--- src/rtl/prio_label_reader_if.sv ---
// Heap-side read port and egress valid/ready stream of the EDF dequeue controller.
// master = reader view, slave = heap/egress view.
interface prio_label_reader_if #(
  parameter int DATA_WIDTH = 16
) ();
  logic                  heap_empty;
  logic                  heap_valid;
  logic [DATA_WIDTH-1:0] heap_dout;
  logic                  heap_re;
  logic                  out_valid;
  logic                  out_ready;
  logic [DATA_WIDTH-1:0] out_data;
  logic                  out_late;

  modport master (
    input  heap_empty, heap_valid, heap_dout, out_ready,
    output heap_re, out_valid, out_data, out_late
  );

  modport slave (
    output heap_empty, heap_valid, heap_dout, out_ready,
    input  heap_re, out_valid, out_data, out_late
  );
endinterface

--- src/rtl/prio_label_reader.sv ---
// Dequeue controller for the EDF label heap: one read in flight, expired-label drop/flag.
// Entry appears on out_valid the cycle after heap_valid rises; out_ready low stalls further heap reads.
module prio_label_reader #(
  parameter int DATA_WIDTH  = 16,
  parameter int LABEL_WIDTH = 8,
  parameter int DROP_LATE   = 1,
  parameter int TIMEOUT     = 64
) (
  input  logic                   clk,
  input  logic                   rst,
  input  logic                   tick,
  prio_label_reader_if.master    bus,
  output logic [LABEL_WIDTH-1:0] now,
  output logic [15:0]            drop_cnt,
  output logic                   err_timeout
);
  localparam int CW = $clog2(TIMEOUT + 1);

  localparam logic [1:0] S_IDLE   = 2'd0;
  localparam logic [1:0] S_WAIT   = 2'd1;
  localparam logic [1:0] S_SETTLE = 2'd2;

  logic [1:0]             r_state;
  logic [CW-1:0]          r_cnt;
  logic                   r_hv_prev;
  logic                   r_heap_re;
  logic                   r_out_valid;
  logic [DATA_WIDTH-1:0]  r_out_data;
  logic                   r_out_late;
  logic [LABEL_WIDTH-1:0] r_now;
  logic [15:0]            r_drop_cnt;
  logic                   r_err;

  logic [LABEL_WIDTH-1:0] w_label;
  logic [LABEL_WIDTH-1:0] w_diff;
  logic                   w_late;
  logic                   w_rise;
  logic                   w_issue;
  logic                   w_accept;
  logic                   w_drop;

  // Wrap-safe expiry: a label in the half-window behind now gives a negative difference.
  assign w_label  = bus.heap_dout[DATA_WIDTH-1 -: LABEL_WIDTH];
  assign w_diff   = w_label - r_now;
  assign w_late   = w_diff[LABEL_WIDTH-1];
  assign w_rise   = bus.heap_valid & ~r_hv_prev;
  assign w_issue  = ~bus.heap_empty & ~bus.heap_valid & ~r_out_valid;
  assign w_accept = r_out_valid & bus.out_ready;
  assign w_drop   = w_late && (DROP_LATE != 0);

  always_ff @(posedge clk or posedge rst) begin
    if (rst) begin
      r_state     <= S_IDLE;
      r_cnt       <= '0;
      r_hv_prev   <= 1'b0;
      r_heap_re   <= 1'b0;
      r_out_valid <= 1'b0;
      r_out_data  <= '0;
      r_out_late  <= 1'b0;
      r_now       <= '0;
      r_drop_cnt  <= '0;
      r_err       <= 1'b0;
    end else begin
      r_hv_prev <= bus.heap_valid;
      r_heap_re <= 1'b0;
      if (tick) r_now <= r_now + LABEL_WIDTH'(1);
      if (w_accept) r_out_valid <= 1'b0;

      case (r_state)
        S_IDLE: begin
          r_cnt <= '0;
          if (w_issue) begin
            r_heap_re <= 1'b1;
            r_state   <= S_WAIT;
          end
        end
        S_WAIT: begin
          if (w_rise) begin
            r_state <= S_SETTLE;
            if (w_drop) begin
              if (r_drop_cnt != 16'hFFFF) r_drop_cnt <= r_drop_cnt + 16'd1;
            end else begin
              r_out_valid <= 1'b1;
              r_out_data  <= bus.heap_dout;
              r_out_late  <= w_late;
            end
          end else if (r_cnt == CW'(TIMEOUT - 1)) begin
            r_err   <= 1'b1;
            r_state <= S_IDLE;
          end else begin
            r_cnt <= r_cnt + CW'(1);
          end
        end
        // Heap is still sifting while valid is high; a new read before it drops is unsafe.
        S_SETTLE: begin
          if (!bus.heap_valid) r_state <= S_IDLE;
        end
        default: r_state <= S_IDLE;
      endcase
    end
  end

  assign bus.heap_re   = r_heap_re;
  assign bus.out_valid = r_out_valid;
  assign bus.out_data  = r_out_data;
  assign bus.out_late  = r_out_late;
  assign now           = r_now;
  assign drop_cnt      = r_drop_cnt;
  assign err_timeout   = r_err;
endmodule

--- src/flat_wrapper.sv ---
// flat-port wrapper written by rule: the top's interface ports become plain ports
module prio_label_reader_flat 
#(
  parameter int DATA_WIDTH  = 16,
  parameter int LABEL_WIDTH = 8,
  parameter int DROP_LATE   = 1,
  parameter int TIMEOUT     = 64
)
  (clk, rst, tick, now, drop_cnt, err_timeout, bus_heap_empty, bus_heap_valid, bus_heap_dout, bus_out_ready, bus_heap_re, bus_out_valid, bus_out_data, bus_out_late);
  prio_label_reader_if #(.DATA_WIDTH(DATA_WIDTH)) bus_i ();
  input  logic clk;
  input  logic rst;
  input  logic tick;
  output logic [LABEL_WIDTH-1:0] now;
  output logic [15:0] drop_cnt;
  output logic err_timeout;
  input wire logic [$bits(bus_i.heap_empty)-1:0] bus_heap_empty;
  input wire logic [$bits(bus_i.heap_valid)-1:0] bus_heap_valid;
  input wire logic [$bits(bus_i.heap_dout)-1:0] bus_heap_dout;
  input wire logic [$bits(bus_i.out_ready)-1:0] bus_out_ready;
  output wire logic [$bits(bus_i.heap_re)-1:0] bus_heap_re;
  output wire logic [$bits(bus_i.out_valid)-1:0] bus_out_valid;
  output wire logic [$bits(bus_i.out_data)-1:0] bus_out_data;
  output wire logic [$bits(bus_i.out_late)-1:0] bus_out_late;
  assign bus_i.heap_empty = bus_heap_empty;
  assign bus_i.heap_valid = bus_heap_valid;
  assign bus_i.heap_dout = bus_heap_dout;
  assign bus_i.out_ready = bus_out_ready;
  assign bus_heap_re = bus_i.heap_re;
  assign bus_out_valid = bus_i.out_valid;
  assign bus_out_data = bus_i.out_data;
  assign bus_out_late = bus_i.out_late;
  prio_label_reader #(.DATA_WIDTH(DATA_WIDTH), .LABEL_WIDTH(LABEL_WIDTH), .DROP_LATE(DROP_LATE), .TIMEOUT(TIMEOUT)) u_core (.clk(clk), .rst(rst), .tick(tick), .bus(bus_i), .now(now), .drop_cnt(drop_cnt), .err_timeout(err_timeout));
endmodule
--- config.mk ---
export PLATFORM = ihp-sg13g2
export DESIGN_NAME = prio_label_reader_flat
export DESIGN_NICKNAME = d
export VERILOG_FILES = /design/src/rtl/prio_label_reader_if.sv /design/src/rtl/prio_label_reader.sv /design/src/flat_wrapper.sv
export SDC_FILE = /design/constraint.sdc
export NUM_CORES = 1
export LEC_CHECK = 0
export ABC_AREA = 0
export BUFFER_PORTS_ARGS = -buffer_cell sg13g2_buf_4
export CAP_MARGIN = 20
export CORE_MARGIN = 35
export CORE_UTILIZATION = 55
export DETAILED_ROUTE_END_ITERATION = 10
export PLACE_DENSITY_LB_ADDON = 0.08
export SLEW_MARGIN = 0
export SYNTH_ARGS = -nofsm -noshare
export SYNTH_HDL_FRONTEND = slang
export SYNTH_SLANG_ARGS = --single-unit
--- constraint.sdc ---
create_clock -name clk -period 2.99 [get_ports clk]
set_input_delay 0.299 -clock clk [delete_from_list [all_inputs] [get_ports clk]]
set_output_delay 0.299 -clock clk [all_outputs]
set_load 0.01 [all_outputs]
==> results_dict.tcl, run 1 <==
set metrics [dict create \
    holdPathEnd "u_core.r_hv_prev" \
    chipHeight_um 160 \
    max_freq_mhz 632 \
    yosys_register_bits 53 \
    grt.total_usage_pct 4.56 \
    final_cell_mix "buf_4, dfrbpq_1, inv_1, mux2_1, o21ai_1" \
    wl_per_cell_um 27.9 \
    grt_overflow 0 \
    tritoncts "done" \
    wl_um 8540 \
    netlist_instances 224 \
    wl_metal3_um 4180 \
    layout_commonest_cell "buf_4" \
    portBuffers 64 \
    clk_path_buf_depth 2 \
    grt_pass1_vias 1839 \
    route.detailed.drc 0 \
    rsz0062_at_grt "false" \
    hold_depth 1 \
    num_antenna_cells 0 \
    min_from "bus_heap_valid" \
    setup_viol_count_final 0 \
    syn_area_per_cell_um2 19.9 \
    postRouteAntennaNets 0 \
    min_path_type "input port to register" \
    vias 1788 \
    switching_share_pct 22.3 \
    netlist_area_mm2 0.00445 \
    post-route-period-util_pct 53.0 \
    cts_setup_buffers 0 \
    placed_cells 294 \
    cts_buffers 9 \
    root_buffer "buf_4" \
    io_pins 66 \
    critPathRequiredTime_ns 3.10 \
    grt_first_pass_wirelength_um 12800 \
    clk_pin_slew_ns 0.05 \
    reg2reg_depth 8 \
    worst_pin_slew_ns 0.293 \
    core.rowCount 23 \
    irDropWorstVdd_uv 2870 \
    rr_endpoint "u_core.bus.out_data[4]" \
    nNetsFinal 327 \
    antenna_found_initial 0 \
    powerDensity_mw_per_mm2 388 \
    finalCriticalPeriod_ns 1.58 \
    cp-end-kind "register" \
    dpl_cell_area_mm2 0.00540 \
    holdBufCountCts 0 \
    rr_startpoint "u_core.now[4]" \
    core_mm2 0.00780 \
    ys_seq_area_share_pct 58.3 \
    drv_fanout 0 \
    dr.pass1.iters 4 \
    synth_cell_types 32 \
    syn2layout_area_growth_pct 24.6 \
    p_sw_w 0.000480 \
    pwr-share-clk_pct 11.8 \
    tap_cells 0 \
    design_area_mm2 0.00555 \
    drive_gt1_share_pct 25.5 \
    highest_layer "Metal5" \
    dp_hpwl_um 7140 \
    die_x_um 160 \
    wl_metal4_um 88 \
    detail_route.vias_per_cell 5.84 \
    status "completed" \
    initial_core_util_pct 57.0 \
    skew_ns 0.00424 \
    crit_type "register to register" \
    cts_sinks 53 \
    htreeDepth 3 \
    final-seq-area_mm2 0.00260 \
    grt_max_degree 9 \
    combPwrFrac_pct 25.8 \
    clkLatencyLatePin_ns 0.23 \
    crit_arrival_ns 1.69 \
    power_leakage_nw 179 \
    nFillCells 366 \
    p_int_w 0.00167 \
    drtIter0Drc 121 \
    finalNonFillerCells 306 \
    die-area_mm2 0.0256 \
    slew_viol_final 0 \
    crit_path_start_kind "register" \
    multi_input_area_mm2 0.00170 \
    path_max_fanout 8 \
    report.final.hold_viol_count 0 \
    p_total_w 0.00215 \
    rrSetupSlack_ns 1.41 \
    tns_ns 0 \
    maxCapViolations 0 \
    drt-metal2-wl_um 4260 \
    post_cts_resized 0 \
    synth_nets 246 \
    gp_congestion 0.565 \
    yosysWarningCount 1 \
    power_frac_seq_pct 62.3 \
    relSlewSlack_pct 88.3 \
]
[critical path: stages, from the launching register on]
cell and delay [ns]:
dfrbpq_1 0.25, nand2b_1 0.14, nand4_1 0.08, nand3_1 0.09, nor2_1 0.11, mux2_1 0.18, nand2b_1 0.14, buf_1 0.25
mux2_1 0.21
[metrics by stage]
step	hold slack, ns	util, %	worst slack [ns]
floorplan	0.247	-	1.56
global placement	0.260	69.2	1.35
detailed placement	0.265	69.2	1.28
CTS	0.155	71.1	1.37
global route	0.144	71.1	1.25
finish	0.166	71.1	1.41
[layout make-up]
type	instances	area share [%]
timing repair buffer	75	18.2
multi-input combinational	149	30.6
clock inverter	3	0.294
inverter	16	1.60
clock buffer	9	2.36
sequential	53	46.8
tie	1	0.131
[cell usage after synthesis]
library cell | instances | area share [%]
dfrbpq_1 | 53 | 58
mux2_1 | 18 | 7.3
o21ai_1 | 16 | 3.3
inv_1 | 15 | 1.8
nor2_1 | 14 | 2.3
xnor2_1 | 14 | 4.6
nand3_1 | 12 | 2.4
nand2_1 | 10 | 1.6
xor2_1 | 10 | 3.3
nand2b_1 | 8 | 1.6
nor3_1 | 8 | 1.6
a21o_1 | 5 | 1.4
nand4_1 | 5 | 1.2
nor2b_1 | 5 | 1.0
a21oi_1 | 4 | 0.82
and2_1 | 3 | 0.61
buf_4 | 3 | 0.98
nand3b_1 | 3 | 0.86
a221oi_1 | 2 | 0.65
and3_1 | 2 | 0.57
and4_1 | 2 | 0.65
nor4_1 | 2 | 0.49
and4_2 | 1 | 0.37
buf_1 | 1 | 0.16
buf_2 | 1 | 0.20
inv_2 | 1 | 0.16
mux2_2 | 1 | 0.45
nand2_2 | 1 | 0.24
nor2_2 | 1 | 0.24
or2_1 | 1 | 0.20
or3_1 | 1 | 0.29
tielo | 1 | 0.16
[worst max path at each step]
stage	cells after the start	slack, ns	endpoint	from
4_1_cts	8	1.37	u_core.bus.out_data[4]	u_core.now[4]
3_5_place_dp	9	1.28	u_core.bus.out_data[4]	bus_heap_dout[12]
6_report	8	1.41	u_core.bus.out_data[4]	u_core.now[4]
5_1_grt	8	1.25	u_core.bus.out_data[4]	u_core.now[4]
3_3_place_gp	9	1.35	u_core.bus.out_data[0]	bus_heap_dout[12]
2_1_floorplan	1	1.56	u_core.bus.heap_re	rst
[registers in the layout (all words and copies together) (netlist names)]
name / count
u_core.bus.heap_re: 1
u_core.bus.out_data: 16
u_core.bus.out_valid: 1
u_core.drop_cnt: 16
u_core.err_timeout: 1
u_core.now: 8
u_core.r_cnt: 7
u_core.r_hv_prev: 1
u_core.r_state: 2
[power groups by stage]
stage	registers [W]	clock network, W	logic [W]
after CTS	0.00134	0.000262	0.000571
after global routing	0.00136	0.000287	0.000607
after floorplan	0.00136	0	0.000245
after global placement	0.00135	0	0.000559
after detailed placement	0.00135	0	0.000570
final	0.00134	0.000254	0.000555
[routing by layer]
layer   global-route usage [%]  vias up
Metal3                    8.01       21
Metal1                       -      974
Metal4                       0        2
Metal5                       0        -
Metal2                    10.4      791
[kinds of logic after synthesis]
logic type,synth area share (%)
buffers and inverters,3.34
xor gates and xnor gates,7.83
and+or+nand+nor,16.4
DFF,58.3
AOI/OAI and AO/OA,6.16
muxes,7.79
other,0.163
Power figures use the tool's default switching activity.
==> run 2: changes to the inputs <==
- CORE_UTILIZATION: 55 -> 53
- clock period: 2.99 -> 1.5 ns (I/O delays scaled with it)
==> run 2 against run 1 <==
Compared with the run above:
- first-iteration DRC count is 52% lower
- global-route usage fell by 0.11 points
- combinational power rose by 110%
- die area increased by 2.1%
- maximum frequency increased by 13%
- final area grew 2.7%
- sequential share of layout area decreased by 1.2 points
- sequential power is 97% higher
- critical path type unchanged
==> results_dict.tcl, run 2 (synthesized netlist as in run 1, its figures left out) <==
set metrics [dict create \
    status "completed" \
    drt-metal2-wl_um 4660 \
    nFillCells 350 \
    crit_path_start_kind "register" \
    cp-startpoint "u_core.now[6]" \
    relSlewSlack_pct 92.3 \
    setup_viol_count_final 0 \
    dpl_cell_area_mm2 0.00551 \
    slew_viol_final 0 \
    p_sw_w 0.000973 \
    power_leakage_nw 181 \
    grt_overflow 0 \
    clk_path_buf_depth 2 \
    cts_sinks 53 \
    num_antenna_cells 0 \
    grt.total_usage_pct 4.44 \
    report.final.hold_viol_count 0 \
    min_path_type "input port to register" \
    dr.pass1.iters 4 \
    max_freq_mhz 714 \
    rr_endpoint "u_core.drop_cnt[6]" \
    irDropWorstVdd_uv 4270 \
    reg2reg_depth 8 \
    root_buffer "buf_4" \
    wl_um 8490 \
    nNetsFinal 342 \
    critPathRequiredTime_ns 1.61 \
    initial_core_util_pct 56.1 \
    drv_fanout 0 \
    skew_ns 0.00541 \
    drive_gt1_share_pct 26.8 \
    io_pins 66 \
    clk_pin_slew_ns 0.05 \
    whs_ns 0.0606 \
    portBuffers 64 \
    chipHeight_um 162 \
    power_frac_seq_pct 60.8 \
    post-route-period-util_pct 93.3 \
    crit_arrival_ns 1.51 \
    antenna_found_initial 0 \
    final_cell_mix "buf_4, dfrbpq_1, buf_1" \
    tns_ns 0 \
    grt_max_degree 9 \
    layout_commonest_cell "buf_4" \
    die_x_um 162 \
    p_int_w 0.00337 \
    core.rowCount 23 \
    dp_hpwl_um 7150 \
    vias 1767 \
    wl_per_cell_um 26.4 \
    rsz0062_at_grt "true" \
    finalCriticalPeriod_ns 1.40 \
    drtIter0Drc 58 \
    tritoncts "done" \
    worst_slack_ns 0.0999 \
    clkLatencyLatePin_ns 0.23 \
    rr_startpoint "u_core.now[6]" \
    pwr-share-clk_pct 11.9 \
    crit_type "register to register" \
    wl_metal3_um 3770 \
    core_mm2 0.00793 \
    worst_pin_slew_ns 0.194 \
    grt_pass1_vias 1839 \
    design_area_mm2 0.00570 \
    maxCapViolations 0 \
    pre_cts_slack_ns 0.00865 \
    min_from "bus_out_ready" \
    syn2layout_area_growth_pct 28.0 \
    grt_first_pass_wirelength_um 12700 \
    path_max_fanout 8 \
    tap_cells 0 \
    cp-end-kind "register" \
    switching_share_pct 22.4 \
    detail_route.vias_per_cell 5.50 \
    hold_depth 2 \
    wl_metal4_um 54 \
    combPwrFrac_pct 27.4 \
    rrSetupSlack_ns 0.1 \
    die-area_mm2 0.0261 \
    powerDensity_mw_per_mm2 761 \
    route.detailed.drc 0 \
    gp_congestion 0.534 \
    cts_buffers 9 \
    htreeDepth 3 \
    holdPathEnd "u_core.bus.out_valid" \
    postRouteAntennaNets 0 \
]
run 2: worst max path at each step:
stage / cells after the start / endpoint / slack [ns]
final: 8 / u_core.drop_cnt[6] / 0.1
after global routing: 8 / u_core.drop_cnt[6] / -0.003
after CTS: 9 / u_core.bus.out_data[7] / 0.04
after detailed placement: 10 / u_core.bus.out_data[7] / 0.009
after global placement: 10 / u_core.bus.out_data[7] / 0.05
after floorplan: 9 / u_core.bus.out_data[0] / 0.14
run 2: through the flow:
step,utilization (%),cells,total power (W)
2_1_floorplan,-,224,0.00320
3_5_place_dp,69.5,308,0.00387
4_1_cts,71.4,320,0.00438
5_1_grt,71.9,321,0.00455
3_3_place_gp,69.5,308,0.00384
6_report,71.9,321,0.00434
run 2: metal layers:
metal | up-vias | global-route usage, % | share of wire, %
Metal1 | 997 | - | -
Metal2 | 758 | 10.8 | 55
Metal3 | 12 | 7.35 | 44
Metal4 | 0 | 0 | 0.64
Metal5 | - | 0 | 0
run 2: critical path, stage by stage (launching register included):
cell and delay, ns:
dfrbpq_1 0.23, inv_1 0.06, a221oi_1 0.19, o21ai_1 0.12, a21o_1 0.13, mux2_2 0.20, buf_4 0.12, nor3_1 0.12
xor2_1 0.12
run 2: power groups by stage:
stage / sequential (W) / clock, W / combinational, W
5_1_grt: 0.00267 / 0.000575 / 0.00131
3_5_place_dp: 0.00267 / 0 / 0.00120
4_1_cts: 0.00264 / 0.000530 / 0.00120
3_3_place_gp: 0.00266 / 0 / 0.00118
6_report: 0.00264 / 0.000515 / 0.00119
2_1_floorplan: 0.00271 / 0 / 0.000489
run 2: cell type report:
class	instances	area, µm²	area share [%]
Clock buffer	9	131	2.29
Clock inverter	3	16.3	0.287
Inverter	16	88.9	1.56
Multi-Input combinational cell	149	1710	29.9
Sequential cell	53	2600	45.6
Tie cell	1	7.26	0.127
Timing Repair Buffer	90	1150	20.2
run 2: what timing repair did:
action | 4_1_cts | 5_1_grt
setup buffers | 0 | 0
hold buffers | 0 | 1
endpoints found under the hold margin | 0 | 1
gates resized for setup | 0 | 6
endpoints found under the setup margin | 0 | 12
==> run 3: changes to the inputs <==
- CORE_UTILIZATION: 53 -> 55
- clock period: 1.5 -> 1.7 ns (I/O delays scaled with it)
==> run 3 against run 2 <==
Compared with the run above:
- die area is 2.1% lower
- maximum frequency fell by 5.1%
- via count is 0.23% lower
- count of clock-buffer cells in the layout unchanged
- clock skew down 0.0018 ns
- power decreased by 13%
- critical path type unchanged
- largest cell class unchanged
==> results_dict.tcl, run 3 (synthesized netlist as in run 1, its figures left out) <==
set metrics [dict create \
    status "completed" \
    cp-end-kind "register" \
    skew_ns 0.00362 \
    htreeDepth 3 \
    drv_fanout 0 \
    irDropWorstVdd_uv 3640 \
    drtIter0Drc 113 \
    crit_chain "nand2b_1 > nand4_1 > nand3_1 > nor2_1 > mux2_1 > nand2b_1 > buf_1 > mux2_1" \
    wl_per_cell_um 27.6 \
    path_max_fanout 8 \
    crit_type "register to register" \
    relSlewSlack_pct 90.4 \
    io_pins 66 \
    syn2layout_area_growth_pct 25.3 \
    tap_cells 0 \
    final_cell_mix "buf_4, dfrbpq_1, inv_1, mux2_1, o21ai_1" \
    clkLatencyLatePin_ns 0.23 \
    slowest_delay_ns 0.25 \
    crit_arrival_ns 1.60 \
    slowest_stage "dfrbpq_1" \
    clk_path_buf_depth 2 \
    report.final.hold_viol_count 0 \
    dr.pass1.iters 4 \
    power_leakage_nw 177 \
    grt_overflow 0 \
    placed_cells 298 \
    max_freq_mhz 678 \
    vias 1763 \
    crit_path_start_kind "register" \
    tns_ns 0 \
    clk_pin_slew_ns 0.05 \
    whs_ns 0.0333 \
    chipHeight_um 160 \
    crit_buf_inv 1 \
    rsz0062_at_grt "false" \
    cts_sinks 53 \
    slew_viol_final 0 \
    worst_slack_ns 0.225 \
    tritoncts "done" \
    wl_um 8540 \
    die-area_mm2 0.0256 \
    num_antenna_cells 0 \
    grt_first_pass_wirelength_um 12800 \
    grt.total_usage_pct 4.52 \
    highest_layer "Metal4" \
    post-route-period-util_pct 86.8 \
    cts_setup_buffers 0 \
    worst_pin_slew_ns 0.240 \
    postRouteAntennaNets 0 \
    critPathRequiredTime_ns 1.82 \
    die_x_um 160 \
    critPathTopFamily "simple AND/OR/NAND/NOR gates" \
    holdBufCountCts 0 \
    portBuffers 64 \
    grt_max_degree 9 \
    wl_metal3_um 4170 \
    route.detailed.drc 0 \
    antenna_found_initial 0 \
    finalCriticalPeriod_ns 1.48 \
    core.rowCount 23 \
    nNetsFinal 331 \
    core_mm2 0.00780 \
    grt_pass1_vias 1859 \
    initial_core_util_pct 57.0 \
    post_cts_resized 0 \
    gp_congestion 0.575 \
    setup_viol_count_final 0 \
    maxCapViolations 0 \
    drt-metal2-wl_um 4310 \
    wl_metal4_um 65 \
    cts_buffers 9 \
    detail_route.vias_per_cell 5.69 \
    min_path_type "input port to register" \
    drive_gt1_share_pct 25.5 \
    root_buffer "buf_4" \
    powerDensity_mw_per_mm2 678 \
    layout_commonest_cell "buf_4" \
    finalNonFillerCells 310 \
    dp_hpwl_um 6980 \
    pre_cts_slack_ns 0.223 \
]
[run 3: cell types whose count changed in the layout (fill, tap and decap cells not counted)]
cell	previous run	this run
nor2_1	13	14
nor2b_2	1	0
buf_1	20	14
buf_2	2	1
nor2_2	2	1
dfrbpq_1	52	53
dfrbpq_2	1	0
nor2b_1	4	5
dlygate4sd3_1	1	0
buf_4	76	73
[run 3: final timing paths]
check                           slack (ns)  depth (start not counted)            start                       to
min in group asynchronous             0.27                          2              rst     u_core.bus.out_valid
worst max register to register        0.22                          8    u_core.now[4]  u_core.bus.out_data[13]
max in group asynchronous             0.96                          4              rst      u_core.drop_cnt[15]
worst min-delay path                  0.03                          1   bus_heap_valid         u_core.r_hv_prev
worst min register to register        0.29                          2  u_core.r_cnt[6]          u_core.r_cnt[6]
worst max-delay path                  0.22                          8    u_core.now[4]  u_core.bus.out_data[13]
[run 3: layout make-up]
cell class	instances	area, µm²
clock buffer	9	131
clock inverter	3	16.3
fill	361	2230
inverter	16	88.9
multi-input combinational	149	1700
sequential	53	2600
tie	1	7.26
timing repair buffer	79	1040
[run 3: per-stage QoR]
step / total power [W] / cell area (µm²) / utilization [%]
finish: 0.00378 / 5580 / 71.5
global route: 0.00397 / 5580 / 71.5
CTS: 0.00384 / 5580 / 71.5
detailed placement: 0.00338 / 5430 / 69.6
global placement: 0.00337 / 5430 / 69.6
floorplan: 0.00282 / 4450 / -
[run 3: layer usage]
metal / GRT usage (%) / vias to the layer above
Metal5: 0 / -
Metal4: 0 / 0
Metal3: 8.09 / 18
Metal2: 10.1 / 771
Metal1: - / 974
[run 3: report_power, final]
group | internal [W] | switching, W
clock network | 0.000200 | 0.000255
logic | 0.000581 | 0.000394
registers | 0.00216 | 0.000194
total | 0.00294 | 0.000844
